==> src/rtl/hv_launch_ctrl.sv <==
// ---------------------------------------------------------------------------
// hv_launch_ctrl
//
// Operator-facing launch controller that sits directly in front of the HV
// hold timer. It conditions the raw operator inputs, checks the requested
// hold time, and fires a single-cycle launch pulse with a stable delay value.
// It then supervises the hold window and enforces a cooldown and a sticky
// fault lockout.
//
// Build option:
//   HVL_CONFIRM_EN - adds confirm_btn. A start event is then only accepted
//                    while the debounced confirm level is high (two-hand
//                    launch). Without the macro the port does not exist and
//                    a start event alone is enough.
//
// Ports:
//   clk_hvl       in   system clock
//   rst_n_hvl     in   async assert / sync release, active-low reset
//   start_btn     in   raw start pushbutton (async, active-high)
//   arm           in   raw arm key switch (async level)
//   interlock_ok  in   raw interlock chain (async, 1 = safe)
//   confirm_btn   in   raw confirm pushbutton (HVL_CONFIRM_EN only)
//   delay_in[7:0] in   requested hold time in seconds
//   hold_active   in   hold-timer output, already synchronous
//   thhv_launch   out  one-cycle launch pulse to the hold timer
//   delay_out[7:0]out  latched hold time, stable between launches
//   busy          out  high in LAUNCH, HOLD and COOLDOWN
//   fault         out  high in FAULT
//   state_dbg[2:0]out  IDLE=0 ARMED=1 LAUNCH=2 HOLD=3 COOLDOWN=4 FAULT=5
// ---------------------------------------------------------------------------
module hv_launch_ctrl #(
    parameter int CLK_HZ       = 100000000,
    parameter int DEBOUNCE_CYC = 1000000,
    parameter int COOLDOWN_S   = 2,
    parameter int MAX_DELAY    = 60,
    parameter int ACK_TIMEOUT  = 16
) (
    input  logic       clk_hvl,
    input  logic       rst_n_hvl,
    input  logic       start_btn,
    input  logic       arm,
    input  logic       interlock_ok,
`ifdef HVL_CONFIRM_EN
    input  logic       confirm_btn,
`endif
    input  logic [7:0] delay_in,
    input  logic       hold_active,
    output logic       thhv_launch,
    output logic [7:0] delay_out,
    output logic       busy,
    output logic       fault,
    output logic [2:0] state_dbg
);

`ifdef HVL_CONFIRM_EN
    localparam int NUM_IN = 4;
`else
    localparam int NUM_IN = 3;
`endif
    localparam int          DCW     = $clog2(DEBOUNCE_CYC + 1);
    localparam logic [DCW-1:0] DEB_LAST = DCW'(DEBOUNCE_CYC - 1);
    localparam logic [31:0] CD_LAST  = 32'(COOLDOWN_S * CLK_HZ - 1);
    localparam logic [31:0] ACK_LAST = 32'(ACK_TIMEOUT - 1);
    localparam logic [7:0]  MAX_D8   = 8'(MAX_DELAY);

    typedef enum logic [2:0] {
        S_IDLE     = 3'd0,
        S_ARMED    = 3'd1,
        S_LAUNCH   = 3'd2,
        S_HOLD     = 3'd3,
        S_COOLDOWN = 3'd4,
        S_FAULT    = 3'd5
    } state_t;

    // -----------------------------------------------------------------------
    // Input conditioning: one lane per raw input, 2-FF sync then debounce.
    // Lane 0 = start, 1 = arm, 2 = interlock, 3 = confirm (optional).
    // -----------------------------------------------------------------------
    logic [NUM_IN-1:0]          w_raw;
    logic [NUM_IN-1:0][1:0]     r_sync;
    logic [NUM_IN-1:0][DCW-1:0] r_dcnt;
    logic [NUM_IN-1:0]          r_lvl;

    assign w_raw[0] = start_btn;
    assign w_raw[1] = arm;
    assign w_raw[2] = interlock_ok;
`ifdef HVL_CONFIRM_EN
    assign w_raw[3] = confirm_btn;
`endif

    // The debounced level follows the synced input only after it has differed
    // for DEBOUNCE_CYC consecutive cycles; any agreeing cycle restarts it.
    always_ff @(posedge clk_hvl or negedge rst_n_hvl) begin
        if (!rst_n_hvl) begin
            r_sync <= '0;
            r_dcnt <= '0;
            r_lvl  <= '0;
        end else begin
            for (int i = 0; i < NUM_IN; i++) begin
                r_sync[i] <= {r_sync[i][0], w_raw[i]};
                if (r_sync[i][1] == r_lvl[i]) begin
                    r_dcnt[i] <= '0;
                end else if (r_dcnt[i] == DEB_LAST) begin
                    r_lvl[i]  <= r_sync[i][1];
                    r_dcnt[i] <= '0;
                end else begin
                    r_dcnt[i] <= r_dcnt[i] + 1'b1;
                end
            end
        end
    end

    logic w_start;
    logic w_arm;
    logic w_ilk;
    logic w_confirm;
    logic w_start_evt;
    logic w_delay_ok;
    logic r_start_d;

    assign w_start = r_lvl[0];
    assign w_arm   = r_lvl[1];
    assign w_ilk   = r_lvl[2];
`ifdef HVL_CONFIRM_EN
    assign w_confirm = r_lvl[3];
`else
    assign w_confirm = 1'b1;
`endif

    // Rising edge of the debounced start level: a held button gives one event.
    assign w_start_evt = w_start & ~r_start_d;
    assign w_delay_ok  = (delay_in != 8'd0) && (delay_in <= MAX_D8);

    // -----------------------------------------------------------------------
    // State machine
    // -----------------------------------------------------------------------
    state_t      r_state;
    state_t      w_state_nxt;
    logic        w_latch;
    logic [31:0] r_cnt;   // cycles spent in the current state (HOLD/COOLDOWN)
    logic        r_seen;  // hold_active observed high during this HOLD

    always_ff @(posedge clk_hvl or negedge rst_n_hvl) begin
        if (!rst_n_hvl) r_state <= S_IDLE;
        else            r_state <= w_state_nxt;
    end

    always_comb begin
        w_state_nxt = r_state;
        w_latch     = 1'b0;
        case (r_state)
            S_IDLE: begin
                if (w_arm && w_ilk) w_state_nxt = S_ARMED;
            end
            S_ARMED: begin
                // Interlock is checked first so a simultaneous start never launches.
                if (!w_ilk) begin
                    w_state_nxt = S_FAULT;
                end else if (!w_arm) begin
                    w_state_nxt = S_IDLE;
                end else if (w_start_evt && w_confirm) begin
                    if (w_delay_ok) begin
                        w_state_nxt = S_LAUNCH;
                        w_latch     = 1'b1;
                    end else begin
                        w_state_nxt = S_FAULT;
                    end
                end
            end
            S_LAUNCH: begin
                w_state_nxt = S_HOLD;
            end
            S_HOLD: begin
                // The hold timer cannot be aborted; FAULT only flags the event.
                if (!w_ilk) begin
                    w_state_nxt = S_FAULT;
                end else if (r_seen) begin
                    if (!hold_active) w_state_nxt = S_COOLDOWN;
                end else if (!hold_active && (r_cnt >= ACK_LAST)) begin
                    w_state_nxt = S_FAULT;
                end
            end
            S_COOLDOWN: begin
                if (!w_ilk) begin
                    w_state_nxt = S_FAULT;
                end else if (r_cnt >= CD_LAST) begin
                    w_state_nxt = w_arm ? S_ARMED : S_IDLE;
                end
            end
            S_FAULT: begin
                if (!w_arm && w_ilk) w_state_nxt = S_IDLE;
            end
            default: w_state_nxt = S_IDLE;
        endcase
    end

    // -----------------------------------------------------------------------
    // Counters, latched delay and registered output decodes. The decodes are
    // taken from the next state so they line up with the state register.
    // -----------------------------------------------------------------------
    logic       r_launch;
    logic       r_busy;
    logic       r_fault;
    logic [7:0] r_delay;

    always_ff @(posedge clk_hvl or negedge rst_n_hvl) begin
        if (!rst_n_hvl) begin
            r_start_d <= 1'b0;
            r_cnt     <= '0;
            r_seen    <= 1'b0;
            r_launch  <= 1'b0;
            r_busy    <= 1'b0;
            r_fault   <= 1'b0;
            r_delay   <= '0;
        end else begin
            r_start_d <= w_start;
            if (w_state_nxt != r_state) r_cnt <= '0;
            else if ((r_state == S_HOLD) || (r_state == S_COOLDOWN)) r_cnt <= r_cnt + 32'd1;
            r_seen    <= (r_state == S_HOLD) && (r_seen || hold_active);
            r_launch  <= (w_state_nxt == S_LAUNCH);
            r_busy    <= (w_state_nxt == S_LAUNCH) || (w_state_nxt == S_HOLD) ||
                         (w_state_nxt == S_COOLDOWN);
            r_fault   <= (w_state_nxt == S_FAULT);
            if (w_latch) r_delay <= delay_in;
        end
    end

    assign thhv_launch = r_launch;
    assign delay_out   = r_delay;
    assign busy        = r_busy;
    assign fault       = r_fault;
    assign state_dbg   = r_state;

endmodule

==> config.mk <==
export PLATFORM = ihp-sg13g2
export DESIGN_NAME = hv_launch_ctrl
export DESIGN_NICKNAME = d
export VERILOG_FILES = /design/src/rtl/hv_launch_ctrl.sv
export SDC_FILE = /design/constraint.sdc
export NUM_CORES = 1
export LEC_CHECK = 0
export ABC_AREA = 1
export BUFFER_PORTS_ARGS = -buffer_cell sg13g2_buf_2
export CORE_MARGIN = 20
export CORE_UTILIZATION = 30
export CTS_CLUSTER_SIZE = 7
export DETAILED_ROUTE_END_ITERATION = 10
export GPL_TIMING_DRIVEN = 0
export PLACE_DENSITY = 0.44
export SYNTH_ARGS = -nofsm -noshare
export SYNTH_HDL_FRONTEND = slang
export SYNTH_SLANG_ARGS = --single-unit
==> constraint.sdc <==
create_clock -name clk_hvl -period 3.89 [get_ports clk_hvl]
set_clock_uncertainty 0.2 [all_clocks]
set_input_delay 0.389 -clock clk_hvl [delete_from_list [all_inputs] [get_ports clk_hvl]]
set_output_delay 0.389 -clock clk_hvl [all_outputs]
set_load 0.005 [all_outputs]
# ---- Word level (Yosys, flattened, before mapping)
# Index checks and enable logic that the tools add are counted.
dict set report word_totals {
  reg_bits 117
  output_inout_bits 14
  elab_cells 89
}
dict set report classes {
  n_addsub 4
  n_lt_le_gt_ge 3
  eq_ne 16
  muxes 27
  bitwise 5
  reduce_logical 17
}
# operator count
set ops {}
lappend ops {{$mux 20} 6}
lappend ops {{$mux 32} 2}
lappend ops {{$add 20x1->20 const B} 3}
lappend ops {{$eq 20x20->1 const B} 3}
lappend ops {{$mux 3} 12}
lappend ops {{$add 32x1->32 const B} 1}
lappend ops {{$ge 32x28->1 const B} 1}
lappend ops {{$ge 32x4->1 const B} 1}
lappend ops {{$pmux 3 s6} 1}
lappend ops {{$eq 3x2->1 const B} 4}
lappend ops {{$eq 3x3->1 const B} 4}
lappend ops {{$le 8x6->1 const B} 1}
lappend ops {{$reduce_bool 8->1} 1}
lappend ops {{$mux 1} 6}
lappend ops {{$reduce_and 2->1} 3}
lappend ops {{$logic_and 1x1->1} 5}
lappend ops {{$logic_or 1x1->1} 4}
lappend ops {{$not 1->1} 4}
lappend ops {{$eq 1x1->1} 3}
lappend ops {{$eq 3x1->1 const B} 1}
lappend ops {{$logic_not 3->1} 1}
lappend ops {{$ne 3x3->1} 1}
lappend ops {{$logic_not 1->1} 2}
lappend ops {{$reduce_bool 2->1} 1}
lappend ops {{$and 1x1->1} 1}

# ---- Longest topological paths before layout
# Gate-level depths: netlist of the first run.
dict set report logic_depth {
  word_depth 10
  depth_mapped 17
  depth_no_buf 15
}

# ---- Worst setup path before layout of the first run
# No wires, ideal clock.
dict set report synth_path {
  kind {input to register}
  from {input port delay_in[4]}
  to {register r_cnt[0]}
  arrival_time_ns 1.551
  t_required_ns 3.558
  slack_ns 2.007
  cell_stages 15
  path_buffers 3
  cell_sequence {nand2_1 -> nor2_1 -> nand2b_1 -> nand3_1 -> nand2_1 -> nand2_1 -> buf_1 -> inv_1 -> a21oi_1 -> nand3_1 -> nor2b_1 -> buf_2 -> inv_1 -> buf_1 -> nor3_1}
}
dict set report synth_between {
  elab_chain_cells 9
  elab_cells_between_ends 11
  classes_between {order compare (1); eq/ne (1); mux (6); reduce/logical (3)}
}
# element line
set synth_lines {}
lappend synth_lines {{from (decl)} 46} ;# input logic [7:0] delay_in,
lappend synth_lines {{$le 8x6->1 or $reduce_bool 8->1 (tied branches)} 132} ;# assign w_delay_ok = (delay_in != 8'd0) && (delay_in <= MAX_D8);
lappend synth_lines {{$logic_and 1x1->1 (*)} 132}
lappend synth_lines {{$mux 3 (*)} 162} ;# if (w_delay_ok) begin
lappend synth_lines {{$mux 3 (*)} 161} ;# end else if (w_start_evt && w_confirm) begin
lappend synth_lines {{$mux 3 (*)} 159} ;# end else if (!w_arm) begin
lappend synth_lines {{$mux 3 (*)} 157} ;# if (!w_ilk) begin
lappend synth_lines {{$pmux 3 s6 (*)} 151} ;# case (r_state)
lappend synth_lines {{$ne 3x3->1 (*)} 217} ;# if (w_state_nxt != r_state) r_cnt <= '0;
lappend synth_lines {{$mux 32 or $reduce_bool 2->1 (tied branches)} n/a}
lappend synth_lines {{to (signal assigned)} 218} ;# else if ((r_state == S_HOLD) || (r_state == S_COOLDOWN)) r_cnt <= r_cnt + 32'd1;
lappend synth_lines {{to (decl)} 140} ;# logic [31:0] r_cnt;
# Every way passes the cells marked *; elsewhere a longest branch is shown, timed or not.
# A chain may end at the register's enable or synchronous reset.

# ---- Final worst setup path of the first run
dict set report layout_path {
  from {register r_lvl[2]}
  to {register r_cnt[6]}
}
dict set report layout_between {
  elab_chain_cells 5
  elab_cells_between_ends 11
  classes_between {eq/ne (1); mux (7); reduce/logical (3)}
}
# element line
set layout_lines {}
lappend layout_lines {{from (decl)} 82} ;# logic [NUM_IN-1:0] r_lvl;
lappend layout_lines {{from (signal, indexed assignment)} 104} ;# r_lvl[i] <= r_sync[i][1];
lappend layout_lines {{$logic_and 1x1->1, on equally long branches} {191, 153}}
lappend layout_lines {{$mux 3, on equally long branches} {191, 153}}
lappend layout_lines {{$pmux 3 s6 (*)} 151}
lappend layout_lines {{$ne 3x3->1 (*)} 217}
lappend layout_lines {{$mux 32 or $reduce_bool 2->1 (tied branches)} n/a}
# Marks and branches as above.

==> results of run 1 <==
path summary, 6_finish.rpt:
path | startpoint | to | slack (ns) | cells after the start
setup / recovery | r_lvl[2] | r_cnt[6] | 1.38 | 16
hold / removal | delay_in[1] | delay_out[1] | 0.03 | 2
setup reg to reg | r_lvl[2] | r_cnt[6] | 1.38 | 16
hold reg to reg | r_lvl[0] | r_start_d | 0.05 | 0
max in group asynchronous | rst_n_hvl | r_dcnt[1] | 2.56 | 5
min in group asynchronous | rst_n_hvl | r_dcnt[19] | 0.38 | 3
layout make-up:
| type | instances | area share [%] |
|---|---|---|
| plain buffers | 9 | 0.575 |
| inverters | 98 | 4.34 |
| multi-input cells | 434 | 31.2 |
| clock buffers | 49 | 12.2 |
| flip-flops and latches | 117 | 46.6 |
| clock inverters | 11 | 0.487 |
| repair buffers | 61 | 4.51 |
metrics by stage:
stage / utilization [%] / hold WS (ns) / setup WS [ns]
3_5_place_dp: 31.8 / -0.0158 / 0.907
5_1_grt: 36.9 / 0.0121 / 0.959
2_1_floorplan: - / -0.0164 / 2.01
4_1_cts: 36.9 / 0.0126 / 1.28
3_3_place_gp: 31.3 / -0.0150 / 1.23
6_report: 36.9 / 0.0257 / 1.38
logic make-up (layout without fill, tap and decap cells):
| group | after synthesis | in the layout | synth area share (%) |
|---|---|---|---|
| simple gates | 395 | 395 | 32.9 |
| flops | 117 | 117 | 56.3 |
| buf+inv | 107 | 228 | 5.94 |
| mux | 9 | 9 | 1.60 |
| compound gates | 22 | 22 | 2.10 |
| xor+xnor | 8 | 8 | 1.14 |
layout by cell type (no fill, tap or decap):
cell type,instances
xnor2_1,4
and3_1,3
a21oi_1,11
mux2_1,9
buf_8,33
dlygate4sd3_1,7
a21o_1,2
a22oi_1,1
a21oi_2,1
nand2b_1,7
nor2b_1,8
nor2_2,4
xor2_1,4
nand2_2,3
inv_1,109
nor3_2,12
nor2_1,138
nand4_1,12
nand2_1,79
nand3_1,34
nor2b_2,1
nor4_1,6
buf_2,30
buf_1,33
nor4_2,1
and2_1,5
nor3_1,82
dfrbpq_1,117
o21ai_1,7
buf_16,16
power groups by stage:
stage                     clock network [mW]  logic [mW]  registers [mW]
after global placement                     0      0.0365            1.61
after CTS                               1.72      0.0478            1.60
after floorplan                            0      0.0113            1.61
after global routing                    1.80      0.0528            1.60
after detailed placement                   0      0.0434            1.61
final                                   1.70      0.0460            1.60
sequential cells by signal, summed over array words and instances (netlist names):
signal and flops:
r_dcnt 60, r_cnt 32, delay_out 8, r_sync 6
r_lvl 3, state_dbg 3, busy 1, fault 1
r_seen 1, r_start_d 1, thhv_launch 1
routing by layer:
layer	up-vias	global-route usage, %	routed length (um)
Metal1	2449	-	-
Metal2	2007	11.3	9390
Metal3	22	8.32	8200
Metal4	0	0	103
Metal5	-	0	0
==> run metrics, run 1 <==
status complete, but fails checks; violated checks fanout limit; CP arrival 2.53 ns; Top delay family on crit path buffers and inverters; footprint of the multi-input gates 3840 sq um; synthesis warning total 1; sequential-to-total area share from yosys stat 56.3%; DR WL/cell ~23 um; fill count ~2.2k; std cell rows 48; final WL 17700 um; TritonCTS buffer count 49; most area-hungry cell type in the Yosys netlist dfrbpq_1; port buffer count 27; Worst setup EP type flop; Tightest Pin Transition between 0.3 and 0.4 ns; # Post-CTS Setup Buffers 0; vias in the first global route roughly 4.7k; first-pass GRT wire length between 20000 and 30000 um; Int Pwr ~2.8 mW; Via density about 5.7; largest net degree at the start of global routing 17; total gr overflow 0; Area contributors post-synth dfrbpq_1 (56%), nor2_1 (9.8%), nor3_1 (7.3%); Final Max Slew Viols 0; GRT Util Overall just under 5%; clock sink count about 120; Die Span Y 224 um; slowest stage cell, crit path buf_1; cts hold-fix bufs 7; share of layout cells above drive strength 1 13.0%; Gate power share under 10%; GPL Wtd Cong 0.507; Final ANT Viol Nets 0; # diodes 0; Core Area ~33000 sq um; Syn Nets 672; first drt pass iteration count 4; power density cells between 200 and 300 nW/um^2; Final Hold Vio Count 0; critical path class reg2reg; Clk pwr share about half; Placed Cells incl. Taps between 700 and 800; register bit total from synthesis roughly 120; die area 50300 sq um; # IOs 28; CP max stage delay between 0.2 and 0.3 ns; maximum VDD drop 7.07 mV; chip width about 220 um; Primary FF master, synth dfrbpq_1; clock slew at reported path FFs ~0.02 ns; drt initial violations about 140; antenna violations before repair 0; Static Leak between 1000 and 1500 nW; Synth Area per Inst between 15 and 20 sq um; Clock Root Buffer buf_8; Worst Setup Start Kind flop; worst path cell trace buf_2, buf_1, nand2_1, nor3_1, nand2_1, buf_1, inv_1, a21oi_1, nand3_1, nor2b_1, buf_2, buf_1, inv_1, buf_1, buf_1, nor3_1; most numerous cell on the critical path buf_1; setup tns final 0 ns; Syn Inst Count 658; WP buf/inv 9; maximum buffer depth of the clock tree 3; Final period util 64.6%; Sequential Area 5730 sq um; CP required 3.91 ns; post-route cell area ~12000 sq um; Layout area overhead 20.8%; final net count around 780; CTS tree done; Hold Crit Class in2reg; post-synth top area share 56.3%; area of the mapped netlist roughly 10000 sq um; Worst-Skew Late Latency around 0.36 ns; routed vias 4478; CTS-repair resized insts 0; Residual DRC 0; final worst path period need approximately 2.5 ns; switching pwr 0.505 mW; RSZ-0062 raised after global routing false; critical path peak fanout 8; Seq pwr share a little under half; slew margin rel. between 80% and 90%; filler-free cell count of the finished design 779; Distinct cells, synth 27; Initial Util 30.5%; HPWL Detailed approximately 13000 um; max-fanout violation count 1; final setup violation count 0; most frequent cells after synthesis nor2_1 (138), dfrbpq_1 (117), inv_1 (98); Taps Inserted 0; most common cell in the netlist nor2_1; Placement Cell Area roughly 11000 sq um; maxcap violations 0; Fmax achieved approximately 400 MHz; total power ~3.3 mW; Switching Fraction about 15%; H-tree levels 5
(Power assumes the default switching activity.)
==> run 2: changes to the inputs <==
Clock period 3.89 ns to 2.6 ns, I/O delays scaled along.
==> run metrics, run 2 (synthesis results as in run 1) <==
Worst Setup Start Kind flop; routed vias between 4k and 5k; antenna violations before repair 0; first drt pass iteration count 4; Worst setup EP type flop; power density cells about 400 nW/um^2; chip width ~220 um; HPWL Detailed 13100 um; Placed Cells incl. Taps 712; Fmax achieved around 440 MHz; max-fanout violation count 1; Tightest Pin Transition ~0.26 ns; Die Span Y between 200 and 250 um; Clock Root Buffer buf_8; most frequent cells in the layout nor2_1 (138), dfrbpq_1 (117), inv_1 (108); Worst-Skew Late Latency 0.36 ns; setup tns final 0 ns; GRT Util Overall under 10%; fin util approximately 37%; status complete, but fails checks; share of layout cells above drive strength 1 13.6%; Layout area overhead 21.9%; Initial Util 30.5%; CP arrival 2.31 ns; fill count 2156; # diodes 0; first-pass GRT wire length 28900 um; # IOs 28; total gr overflow 0; CTS tree done; Final ANT Viol Nets 0; RSZ-0062 raised after global routing false; port buffer count 27; vias in the first global route approximately 4.7k; Hold Crit Class reg2reg; violated checks fanout limit; H-tree levels 5; Crit. Startpoint r_lvl[2]; min-delay src r_lvl[0]; Via density between 5 and 6; final net count 789; Core Area 33400 sq um; filler-free cell count of the finished design 784; Final Hold Vio Count 0; hold_ws 0.0481 ns; maximum VDD drop 10.6 mV; TritonCTS buffer count 49; critical path class reg2reg; die area approximately 50000 sq um; Crit Reg-Reg Startpoint r_lvl[2]; final setup violation count 0; critical path peak fanout 8; CP required 2.64 ns; maxcap violations 0; Final period util 87.3%; leading cell type in the layout, fill and taps excluded nor2_1; final WL between 15000 and 20000 um; DR WL/cell 22.6 um; final worst path period need approximately 2.3 ns; largest net degree at the start of global routing 17; # Post-CTS Setup Buffers 0; GPL Wtd Cong ~0.5; Static Leak 1370 nW; Residual DRC 0; drt initial violations 149; register name with the most flops r_dcnt; std cell rows 48; total power 5.00 mW; maximum buffer depth of the clock tree 3; Final Max Slew Viols 0; clock slew at reported path FFs approximately 0.02 ns; slew margin rel. between 80 and 90%; Largest register FFs 60; clock sink count approximately 120; Taps Inserted 0
-- run 2: path summary, 6_finish.rpt --
check | endpoint | slack [ns] | cells after the start
worst min register to register | r_start_d | 0.05 | 0
worst max register to register | r_cnt[6] | 0.33 | 16
max in group asynchronous | r_dcnt[1] | 1.40 | 5
worst min-delay path | r_start_d | 0.05 | 0
worst max-delay path | r_cnt[6] | 0.33 | 16
min in group asynchronous | r_dcnt[19] | 0.25 | 3
-- run 2: stage by stage --
step / setup WS [ns] / area (sq um)
global route: 0.0147 / 12400
finish: 0.329 / 12400
floorplan: 0.810 / 10200
global placement: 0.0697 / 10400
CTS: 0.0102 / 12400
detailed placement: -0.254 / 10600
-- run 2: worst max-delay path: stages (launching register included) --
cell      delay (ns)
dfrbpq_1        0.17
buf_2           0.07
buf_1           0.17
inv_1           0.10
nor2_1          0.13
nor2_1          0.10
a22oi_1         0.10
nand2_1         0.09
nor2b_1         0.16
nand2_1         0.08
nor2b_1         0.08
buf_2           0.08
buf_2           0.13
inv_2           0.11
buf_1           0.15
buf_2           0.17
nor3_1          0.06
-- run 2: area by class of cell --
class | instances | area [sq um] | share of cell area (%)
timing repair buffer | 67 | 659 | 5.31
clock buffer | 49 | 1500 | 12.1
buffer | 8 | 63.5 | 0.512
inverter | 98 | 535 | 4.31
clock inverter | 11 | 59.9 | 0.483
sequential | 117 | 5730 | 46.2
multi-input combinational | 434 | 3850 | 31.1
-- run 2: per-layer routing --
layer	global-route usage, %	wire length, um
Metal2	11.4	9420
Metal5	0	0
Metal3	8.33	8210
Metal4	0	101
-- run 2: timing repair --
item,CTS,global route
resized for setup,1,5
setup endpoints to repair,1,20
hold buffers,13,0
hold endpoints to repair,13,0
-- run 2: where the power goes --
part | internal [mW] | total [mW] | switching [mW]
Clock | 1.83 | 2.54 | 0.705
Combinational | 0.0276 | 0.0740 | 0.0464
Sequential | 2.39 | 2.39 | 0.00533
